==> config.mk <==
export PLATFORM = asap7
export DESIGN_NAME = multicycle_ctrl
export DESIGN_NICKNAME = d
export VERILOG_FILES = /design/src/rtl/multicycle_ctrl.sv
export SDC_FILE = /design/constraint.sdc
export NUM_CORES = 1
export LEC_CHECK = 0
export ABC_AREA = 0
export BUFFER_PORTS_ARGS = -buffer_cell BUFx2_ASAP7_75t_R
export CAP_MARGIN = 15
export CORE_AREA = 1 1 8.5 8.7
export CORNER = WC
export DETAILED_ROUTE_END_ITERATION = 16
export DIE_AREA = 0 0 9.5 9.7
export HOLD_SLACK_MARGIN = 12.0
export RECOVER_POWER = 25
export SYNTH_ARGS = -nofsm -noshare
export SYNTH_HDL_FRONTEND = slang
export SYNTH_SLANG_ARGS = --single-unit
==> constraint.sdc <==
# times in ps, capacitances in fF
create_clock -name clk -period 760 [get_ports clk]
set_input_delay 76 -clock clk [delete_from_list [all_inputs] [get_ports clk]]
set_output_delay 76 -clock clk [all_outputs]
set_load 2 [all_outputs]
==> src/rtl/multicycle_ctrl.sv <==
// multicycle_ctrl: IF/ID/EX/MEM/WB control FSM for the multi-cycle MIPS datapath with memory-ready handshake
module multicycle_ctrl #(
  parameter int TIMEOUT = 16
) (
  input  logic       clk,
  input  logic       rst,
  input  logic [5:0] op,
  input  logic [5:0] funct,
  input  logic       zero,
  input  logic       overflow,
  input  logic       mem_rdy,
  output logic       pc_wr,
  output logic       ir_wr,
  output logic       reg_wr,
  output logic       reg_dst,
  output logic       alu_src_a,
  output logic [1:0] alu_src_b,
  output logic       ext_op,
  output logic [2:0] alu_ctr,
  output logic       mem_rd,
  output logic       mem_wr,
  output logic       mem_to_reg,
  output logic [1:0] pc_src,
  output logic       ovf_flag,
  output logic       illegal,
  output logic       bus_err,
  output logic [3:0] state_o
);
  typedef enum logic [3:0] {
    S_IF, S_ID, S_EXR, S_EXI, S_EXMA, S_EXBR, S_EXJ,
    S_MRD, S_MWR, S_WBR, S_WBI, S_WBLW
  } state_t;
  localparam int CW = TIMEOUT > 0 ? $clog2(TIMEOUT + 1) : 1;
  state_t state_q, state_d;
  logic ovf_q, ovf_d;
  logic [CW-1:0] cnt_q, cnt_d;
  logic [2:0] r_ctr;
  logic r_ok, wait_st, tmo;
  always_comb begin
    r_ctr = 3'b000;
    r_ok = 1'b1;
    case (funct)
      6'b100000: r_ctr = 3'b001;
      6'b100001: r_ctr = 3'b000;
      6'b100010: r_ctr = 3'b101;
      6'b100011: r_ctr = 3'b100;
      6'b100101: r_ctr = 3'b010;
      6'b101010: r_ctr = 3'b111;
      6'b101011: r_ctr = 3'b110;
      default:   r_ok = 1'b0;
    endcase
  end
  assign wait_st = state_q inside {S_IF, S_MRD, S_MWR};
  assign tmo = wait_st && !mem_rdy && (TIMEOUT != 0) && (cnt_q == CW'(TIMEOUT));
  assign cnt_d = (wait_st && !mem_rdy && !tmo) ? cnt_q + 1'b1 : '0;
  assign state_o = state_q;
  always_comb begin
    state_d = S_IF;
    ovf_d = ovf_q;
    pc_wr = 1'b0;
    ir_wr = 1'b0;
    reg_wr = 1'b0;
    reg_dst = 1'b0;
    alu_src_a = 1'b0;
    alu_src_b = 2'b00;
    ext_op = 1'b0;
    alu_ctr = 3'b000;
    mem_rd = 1'b0;
    mem_wr = 1'b0;
    mem_to_reg = 1'b0;
    pc_src = 2'b00;
    ovf_flag = 1'b0;
    illegal = 1'b0;
    bus_err = 1'b0;
    case (state_q)
      S_IF: begin
        mem_rd = 1'b1;
        alu_src_b = 2'b01;
        pc_wr = mem_rdy;
        ir_wr = mem_rdy;
        ovf_d = 1'b0;
        bus_err = tmo;
        state_d = mem_rdy ? S_ID : S_IF;
      end
      S_ID: begin
        alu_src_b = 2'b11;
        ext_op = 1'b1;
        state_d = op == 6'b000000 ? (r_ok ? S_EXR : S_IF) :
                  op inside {6'b001101, 6'b001001, 6'b001000} ? S_EXI :
                  op inside {6'b100011, 6'b101011} ? S_EXMA :
                  op == 6'b000100 ? S_EXBR :
                  op == 6'b000010 ? S_EXJ : S_IF;
        illegal = state_d == S_IF;
      end
      S_EXR: begin
        alu_src_a = 1'b1;
        alu_ctr = r_ctr;
        ovf_d = overflow;
        state_d = S_WBR;
      end
      S_EXI: begin
        alu_src_a = 1'b1;
        alu_src_b = 2'b10;
        ext_op = op != 6'b001101;
        alu_ctr = op == 6'b001101 ? 3'b010 : op == 6'b001000 ? 3'b001 : 3'b000;
        ovf_d = overflow;
        state_d = S_WBI;
      end
      S_EXMA: begin
        alu_src_a = 1'b1;
        alu_src_b = 2'b10;
        ext_op = 1'b1;
        state_d = op == 6'b101011 ? S_MWR : S_MRD;
      end
      S_EXBR: begin
        alu_src_a = 1'b1;
        alu_ctr = 3'b100;
        pc_src = 2'b01;
        pc_wr = zero;
      end
      S_EXJ: begin
        pc_src = 2'b10;
        pc_wr = 1'b1;
      end
      S_MRD: begin
        mem_rd = 1'b1;
        bus_err = tmo;
        state_d = mem_rdy ? S_WBLW : tmo ? S_IF : S_MRD;
      end
      S_MWR: begin
        mem_wr = 1'b1;
        bus_err = tmo;
        state_d = (mem_rdy || tmo) ? S_IF : S_MWR;
      end
      S_WBR, S_WBI: begin
        reg_dst = state_q == S_WBR;
        reg_wr = ~ovf_q;
        ovf_flag = ovf_q;
      end
      S_WBLW: begin
        mem_to_reg = 1'b1;
        reg_wr = 1'b1;
      end
      default: state_d = S_IF;
    endcase
    if (rst) begin
      pc_wr = 1'b0;
      ir_wr = 1'b0;
      reg_wr = 1'b0;
      mem_rd = 1'b0;
      mem_wr = 1'b0;
      ovf_flag = 1'b0;
      illegal = 1'b0;
      bus_err = 1'b0;
    end
  end
  always_ff @(posedge clk) begin
    if (rst) begin
      state_q <= S_IF;
      ovf_q <= 1'b0;
      cnt_q <= '0;
    end else begin
      state_q <= state_d;
      ovf_q <= ovf_d;
      cnt_q <= cnt_d;
    end
  end
endmodule
==> key figures, run 1 <==
GRT
  – GR Overflow Total: 0
  – Vias in the first global route: roughly 1400
  – Grt M4 use: 0.0149
  – GRT Max-Usage Layer: M2
  – GRT M3 Usage: 0.0904
  – Tot GR Track Use: 0.0483
  – M2 Resource Use GR: 0.103
  – First-pass GRT wire length: ~590 µm
  – Largest net degree at the start of global routing: 20

Finish
  – Design area: between 15 and 20 µm²
  – Final core occ: 0.350
  – Fill count: 307
  – Synth-to-layout area growth: 23.1%
  – Nets: approximately 200
  – ANT cells: 0
  – Fraction of layout cells with a size suffix above 1: 0.467

Status
  – Run status: finished, final reports clean

Timing
  – Final period utilization: 0.800
  – Worst Hold Slack: between 70 and 80 ps
  – Post-Route Setup TNS: 0 ps
  – Final Hold Viols: 0
  – Fmax: 1.65 GHz
  – Final Slew Violations: 0
  – Final Setup Violations: 0
  – Slew Limit Headroom: 0.364
  – Worst-margin pin slew: just over 200 ps
  – RSZ-0062 raised after global routing: no
  – Clock Skew: ~4.5 ps
  – Period minus WS final: ~600 ps

Routing
  – Residual DRC: 0
  – DRT Pass-1 Iters: 2
  – Drt via density: 6.01
  – DR WL/cell: roughly 1.5 µm
  – Post-DRT Antenna Nets: 0
  – Iteration-0 DRC Markers: 15
  – Via count: ~1400
  – WL final: approximately 360 µm

Floorplanning
  – Die height: a little under 10 µm
  – IO Pins: 40
  – Row count: 28
  – Initial core utilization: 0.284
  – Die Area: just over 90 µm²
  – Core ar.: approximately 56 µm²
  – Die Span X: approximately 9.5 µm

Yosys
  – Area of the mapped netlist: around 16 µm²
  – XOR/XNOR Fraction of Synth Area: 0.0401
  – FF+latch count, synth: 10
  – Commonest cells post-synth: INVx1, AND3x1, OA21x2
  – Post-synthesis sequential area ratio: 0.182
  – Yosys warns: 1
  – Avg Cell Area, Syn: between 0.1 and 0.15 µm²
  – Compound-Gate Fraction of Synth Area: 0.251
  – Syn nets: 163
  – Synthesized instance count: between 100 and 150
  – Largest family of logic cells by synthesized area: simple AND/OR/NAND/NOR gates
  – Post-synth ARST share: 0
  – Adder-cell share of the synthesized area: 0.00820
  – Count leader, synth: INVx1
  – Synth area leaders: DFFHQNx1, OA21x2, AND3x1, INVx1, AND2x2
  – Cell taking the most area after synthesis: DFFHQNx1
  – Simple-gate share of the synthesized area: 0.386
  – Top_reg_cell synth: DFFHQNx1
  – Top-area cell type share of the netlist area: 0.182
  – Cell variety after synth: 32

Place
  – Hpwl dp: 286 µm
  – IO Port Bufs: 39
  – Placed cell area: a little under 20 µm²
  – Placer Congestion: approximately 0.52

Hold path
  – Hold Path Stages: 3
  – Worst hold endpoint: ovf_q$_SDFFE_PP0P_
  – HP Class: input pin to register
  – Hold path start: overflow

Power
  – Clk pwr share: 0.301
  – Pwr dens: approximately 1600 mW/mm²
  – Sw Share: 0.303
  – PnR Total Power: ~32 µW
  – Combinational cell fraction of total power: 0.285
  – Sw Pwr: just under 10 µW
  – Reg power frac: 0.413
  – Worst IR drop on VDD: 0.395 mV
  – Leakage power: ~0.27 µW
  – Internal power: around 22 µW

Setup path
  – R2r worst-path depth: 4
  – CP max stage cell: DFFHQNx1
  – Buf/Inv on CP: 2
  – Worst Path Arrival: between 500 and 600 ps
  – R2r startpoint: state_o[0]$_SDFF_PP0_
  – Crit-path cells: INVx1, OR3x1, AOI211x1, AND2x2, BUFx2
  – Cell family with most CP delay: flip-flops
  – Worst R2R End: cnt_q[3]$_SDFF_PP0_
  – Critical path peak fanout: 19
  – CP max stage delay: approximately 170 ps
  – Critical path endpoint category: primary output
  – CP Launch Point: state_o[0]$_SDFF_PP0_
  – CP startpoint kind: register
  – WS Path Type: register to primary output
  – CP required: a little under 700 ps
  – R2r setup slk: ~290 ps

Clock tree
  – Htree depth: 1
  – Clock root cell: BUFx2
  – Clock latency on the worst-skew pair: roughly 61 ps
  – CTS Hold Buffers Added: 0
  – CTS tree: done
  – Reg clk slew, reported paths: about 35 ps
  – Inserted Clock Buffers: 3
  – Post-cts sizing count: 0
  – Clock Sinks: 10
  – Post-CTS setup buffers: 0
  – Clock Path Buffers: 2

Job
  – Max-cap violations: 0
## placed cells by master, fill, tap and decap left out, drive strengths merged, types with 4 or more instances in the layout
cell type / instances
OA211: 6
OA21: 14
AND3: 17
BUF: 43
DFFHQN: 10
OR3: 7
OR4: 5
AND4: 4
AND2: 10
NAND2: 4
AO21: 7
AND5: 6
NOR2: 4
INV: 23
## worst max-delay path by stage
stage                             to  cells after the start
after floorplan           alu_ctr[1]                      5
after global placement       bus_err                      5
after detailed placement     bus_err                      5
after CTS                    bus_err                      5
after global routing         bus_err                      5
final                        bus_err                      5
## stage by stage
step,cells,worst slack [ps]
2_1_floorplan,146,388
3_3_place_gp,232,270
3_5_place_dp,232,269
4_1_cts,236,195
5_1_grt,236,128
6_report,236,152
## metal layers
| metal | share of wire | wire length (µm) |
|---|---|---|
| M2 | 0.39 | 139 |
| M3 | 0.46 | 163 |
| M4 | 0.085 | 30 |
| M5 | 0.059 | 21 |
| M6 | 0 | 0 |
| M7 | 0 | 0 |
## worst min-delay path, stage by stage
cell    delay (ps)
BUFx2           23
AO21x1          29
AND2x2          28
## state kept, by name, summed over array words and instances (netlist names)
| register | cells |
|---|---|
| cnt_q | 5 |
| ovf_q | 1 |
| state_o | 4 |
## logic make-up after synthesis
family,after synthesis
compound gates,36
buf+inv,32
fa+ha+maj,1
simple gates,63
flops,10
xor+xnor,4
## cell type report
| cell class | count | area (µm²) | area share |
|---|---|---|---|
| Clock buffer | 4 | 0.335 | 0.0170 |
| Sequential cell | 10 | 2.92 | 0.148 |
| Multi-Input combinational cell | 104 | 11.0 | 0.557 |
| Inverter | 23 | 1.01 | 0.0510 |
| Tap cell | 56 | 1.63 | 0.0828 |
| Timing Repair Buffer | 39 | 2.84 | 0.144 |
## power groups by stage
| stage | registers, µW | clock network [µW] | logic [µW] |
|---|---|---|---|
| floorplan | 13.3 | 0 | 7.28 |
| global placement | 14.0 | 0 | 9.45 |
| detailed placement | 14.0 | 0 | 9.43 |
| CTS | 13.5 | 9.89 | 9.44 |
| global route | 13.5 | 10.3 | 9.78 |
| finish | 13.4 | 9.78 | 9.25 |
Power figures use the tool's default switching activity.
==> inputs of run 2 (changes only) <==
- clock period: 760 -> 630 ps (I/O delays scaled with it)
==> key figures, run 2 (synthesis gave the netlist of run 1 again) <==
Timing
  – Final period utilization: 0.880
  – Post-Route Setup TNS: 0 ps
  – Final Hold Viols: 0
  – Worst-margin pin slew: 145 ps
  – Fmax: between 1.5 and 2 GHz
  – RSZ-0062 raised after global routing: no
  – Slew Limit Headroom: 0.546
  – Clock Skew: between 4 and 5 ps
  – Fin worst setup slack: roughly 76 ps
  – Period minus WS final: 554 ps
  – Final Slew Violations: 0
  – Final Setup Violations: 0

Finish
  – ANT cells: 0
  – Largest register by flop count: cnt_q
  – Commonest non-fill, non-tap cell in the layout: BUFx2
  – Nets: approximately 200
  – Max FFs per register: 5
  – Design area: around 20 µm²
  – Final Non-Filler Cells: between 200 and 250
  – Synth-to-layout area growth: 25.0%
  – Fraction of layout cells with a size suffix above 1: 0.478
  – Most frequent cells in the layout: BUFx2, INVx1, AND3x1, OA21x2, DFFHQNx1

Clock tree
  – Reg clk slew, reported paths: about 34 ps
  – Clock Sinks: 10
  – Post-CTS setup buffers: 0
  – Post-cts sizing count: 0
  – CTS tree: done
  – CTS Hold Buffers Added: 0
  – Clock latency on the worst-skew pair: 60 ps
  – Htree depth: 1
  – Clock root cell: BUFx2
  – Clock Path Buffers: 2
  – Inserted Clock Buffers: 3

Setup path
  – Critical path peak fanout: 12
  – Worst Path Arrival: 491 ps
  – Critical path endpoint category: primary output
  – WS Path Type: register to primary output
  – CP startpoint kind: register
  – R2r worst-path depth: 4
  – CP required: 567 ps
  – R2r setup slk: about 200 ps

Job
  – Max-cap violations: 0

Routing
  – Post-DRT Antenna Nets: 0
  – Via count: between 1000 and 1500
  – DR WL/cell: ~1.5 µm
  – Residual DRC: 0
  – WL final: 356 µm
  – DRT Pass-1 Iters: 2
  – Drt via density: about 6
  – Iteration-0 DRC Markers: 10

GRT
  – Largest net degree at the start of global routing: 13
  – GRT M3 Usage: 0.0880
  – Grt M4 use: 0.0140
  – Vias in the first global route: 1402
  – GR Overflow Total: 0
  – GRT Max-Usage Layer: M2
  – M2 Resource Use GR: 0.109
  – Tot GR Track Use: 0.0484
  – First-pass GRT wire length: between 500 and 600 µm

Power
  – PnR Total Power: 39.0 µW
  – Pwr dens: a little under 2000 mW/mm²
  – Worst IR drop on VDD: 0.452 mV
  – Leakage power: ~0.27 µW

Hold path
  – HP Class: input pin to register
  – Hold Path Stages: 3

Place
  – Placer Congestion: around 0.54
  – DP Cell Count: 236
  – Placed cell area: 19.8 µm²
  – Hpwl dp: between 200 and 300 µm
  – DP Worst Slack: around 160 ps
  – IO Port Bufs: 39

Floorplanning
  – Core ar.: 56.3 µm²
  – Die Span X: 9.50 µm
  – Die height: 9.70 µm
  – Row count: 28
  – Initial core utilization: 0.284
  – IO Pins: 40
  – Die Area: about 92 µm²

Status
  – Run status: finished, final reports clean
run 2: changes by cell type in the layout (fill, tap and decap cells not counted):
cell | previous run | this run
BUFx2 | 42 | 46
run 2: power breakdown:
group,switching [µW],total (µW),internal (µW)
Combinational,5.59,11.6,5.81
Sequential,0.625,15.8,15.2
Clock,5.54,11.6,6.04
run 2: worst paths after layout:
path	startpoint	endpoint
min reg2reg	cnt_q[3]$_SDFF_PP0_	cnt_q[3]$_SDFF_PP0_
max reg2reg	state_o[1]$_SDFF_PP0_	cnt_q[3]$_SDFF_PP0_
max	state_o[1]$_SDFF_PP0_	bus_err
min	overflow	ovf_q$_SDFFE_PP0P_
run 2: final cells by class:
type,count,area [µm²]
fill,306,36.3
multi-input combinational,104,11.0
timing repair buffer,43,3.13
sequential,10,2.92
tap,56,1.63
inverter,23,1.01
clock buffer,4,0.335
run 2: per-stage QoR:
step / util / hold WS (ps)
after floorplan: - / 91.5
after global placement: 0.352 / 105
after detailed placement: 0.352 / 105
after CTS: 0.358 / 57.9
after global routing: 0.355 / 56.8
final: 0.355 / 57.9
run 2: critical path: stages (launching register included):
cell and delay (ps):
DFFHQNx1 141, INVx1 82, OR3x1 73, AOI211x1 56, AND2x2 47, BUFx2 31
run 2: routing by layer:
metal,vias up,routed length (µm)
M6,0,0
M3,71,163
M2,747,148
M7,-,0
M5,0,20
M1,600,-
M4,25,24
==> inputs of run 3 (changes only) <==
- CORE_AREA: 1 1 8.5 8.7 -> 1 1 7.5 7.7
- DIE_AREA: 0 0 9.5 9.7 -> 0 0 8.5 8.7
==> key figures, run 3 (synthesis gave the netlist of run 1 again) <==
Routing
  – DR WL/cell: 1.65 µm
  – M3 Routed Length: ~180 µm
  – M4 WL post-DR: 36 µm
  – WL final: roughly 380 µm
  – Max layer used: M5
  – Iteration-0 DRC Markers: 27
  – Residual DRC: 0
  – DRT Pass-1 Iters: 2
  – M2 Wirelength: about 140 µm
  – Drt via density: between 6 and 7
  – Via count: around 1500
  – Post-DRT Antenna Nets: 0

Timing
  – Final period utilization: 0.896
  – RSZ-0062 raised after global routing: no
  – Post-Route Setup TNS: 0 ps
  – Worst-margin pin slew: around 210 ps
  – Final Slew Violations: 0
  – Fmax: 1.77 GHz
  – Final Setup Violations: 0
  – Clock Skew: between 5 and 6 ps
  – Final Hold Viols: 0
  – Period minus WS final: ~560 ps
  – Slew Limit Headroom: 0.339

Place
  – Hpwl dp: 311 µm
  – Placed cell area: between 15 and 20 µm²
  – IO Port Bufs: 39
  – Placer Congestion: about 0.49

Floorplanning
  – Die Area: 74.0 µm²
  – Core ar.: roughly 42 µm²
  – Initial core utilization: 0.384
  – Die Span X: 8.50 µm
  – Row count: 24
  – IO Pins: 40
  – Die height: 8.70 µm

Finish
  – Max FFs per register: 5
  – Most frequent cells in the layout: BUFx2, INVx1, AND3x1, OA21x2, DFFHQNx1
  – Nets: 200
  – Commonest non-fill, non-tap cell in the layout: BUFx2
  – ANT cells: 0
  – Fraction of layout cells with a size suffix above 1: 0.478
  – Design area: just under 20 µm²
  – Largest register by flop count: cnt_q
  – Synth-to-layout area growth: 22.4%

Clock tree
  – Reg clk slew, reported paths: 34 ps
  – Post-cts sizing count: 0
  – Clock latency on the worst-skew pair: 59 ps
  – CTS tree: done
  – Clock Path Buffers: 2
  – Post-CTS setup buffers: 0
  – Inserted Clock Buffers: 3
  – Clock Sinks: 10
  – CTS Hold Buffers Added: 0
  – Htree depth: 1
  – Clock root cell: BUFx2

Hold path
  – Hold path start: overflow
  – HP Class: input pin to register
  – Worst hold endpoint: ovf_q$_SDFFE_PP0P_
  – Hold Path Stages: 3

Setup path
  – WS Path Type: register to primary output
  – R2r startpoint: state_o[3]$_SDFF_PP0_
  – Critical path endpoint category: primary output
  – R2r setup slk: approximately 190 ps
  – Worst R2R End: cnt_q[2]$_SDFF_PP0_
  – CP required: roughly 570 ps
  – Critical path peak fanout: 17
  – Worst Path Arrival: between 500 and 600 ps
  – CP startpoint kind: register
  – R2r worst-path depth: 4

Job
  – Max-cap violations: 0

Power
  – Pwr dens: between 1500 and 2000 mW/mm²
  – Leakage power: between 0.2 and 0.3 µW
  – Worst IR drop on VDD: between 0.6 and 0.7 mV
  – PnR Total Power: just under 40 µW

GRT
  – GR Overflow Total: 0
  – First-pass GRT wire length: 627 µm
  – Vias in the first global route: approximately 1400
  – Largest net degree at the start of global routing: 20
  – Tot GR Track Use: 0.0654

Status
  – Run status: finished, final reports clean
## run 3: changes by cell type in the layout (fill, tap and decap cells not counted), sizes merged
| cell | delta |
|---|---|
| BUF | -2 |
## run 3: worst max-delay path: stages, from the launching register on
cell      delay, ps
DFFHQNx1        153
INVx1            79
OR4x1            80
AOI211x1         54
AND2x2           47
BUFx2            31
## run 3: how the worst max path moves through the flow
| stage | from | to |
|---|---|---|
| after floorplan | state_o[1]$_SDFF_PP0_ | alu_ctr[1] |
| after global placement | state_o[2]$_SDFF_PP0_ | bus_err |
| after detailed placement | state_o[2]$_SDFF_PP0_ | bus_err |
| after CTS | state_o[2]$_SDFF_PP0_ | bus_err |
| after global routing | state_o[3]$_SDFF_PP0_ | bus_err |
| final | state_o[3]$_SDFF_PP0_ | bus_err |
## run 3: layout make-up
type                    instances  area [µm²]
clock buffers                   4       0.335
fillers                       243        22.0
inverters                      23        1.04
multi-input cells             104        10.9
flip-flops and latches         10        2.92
well taps                      48        1.40
repair buffers                 41        2.99
## run 3: per-layer routing
layer,vias to the layer above,track usage
M7,-,0
M6,0,0
M5,0,0.0249
M4,19,0.0256
M3,85,0.128
M2,763,0.140
M1,596,-
## run 3: power breakdown
group	total, µW	leakage (µW)	internal [µW]	switching (µW)
registers	15.9	0.0257	15.2	0.735
clock network	11.3	0.00471	6.04	5.25
logic	11.5	0.242	5.73	5.57
## run 3: per-stage QoR
step / instances / hold slack [ps] / worst slack (ps) / utilization
floorplan: 146 / 91.5 / 271 / -
global route: 230 / 60.9 / 44.0 / 0.471
CTS: 230 / 62.2 / 89.1 / 0.475
finish: 230 / 63.2 / 65.3 / 0.471
global placement: 226 / 105 / 168 / 0.467
detailed placement: 226 / 106 / 161 / 0.467
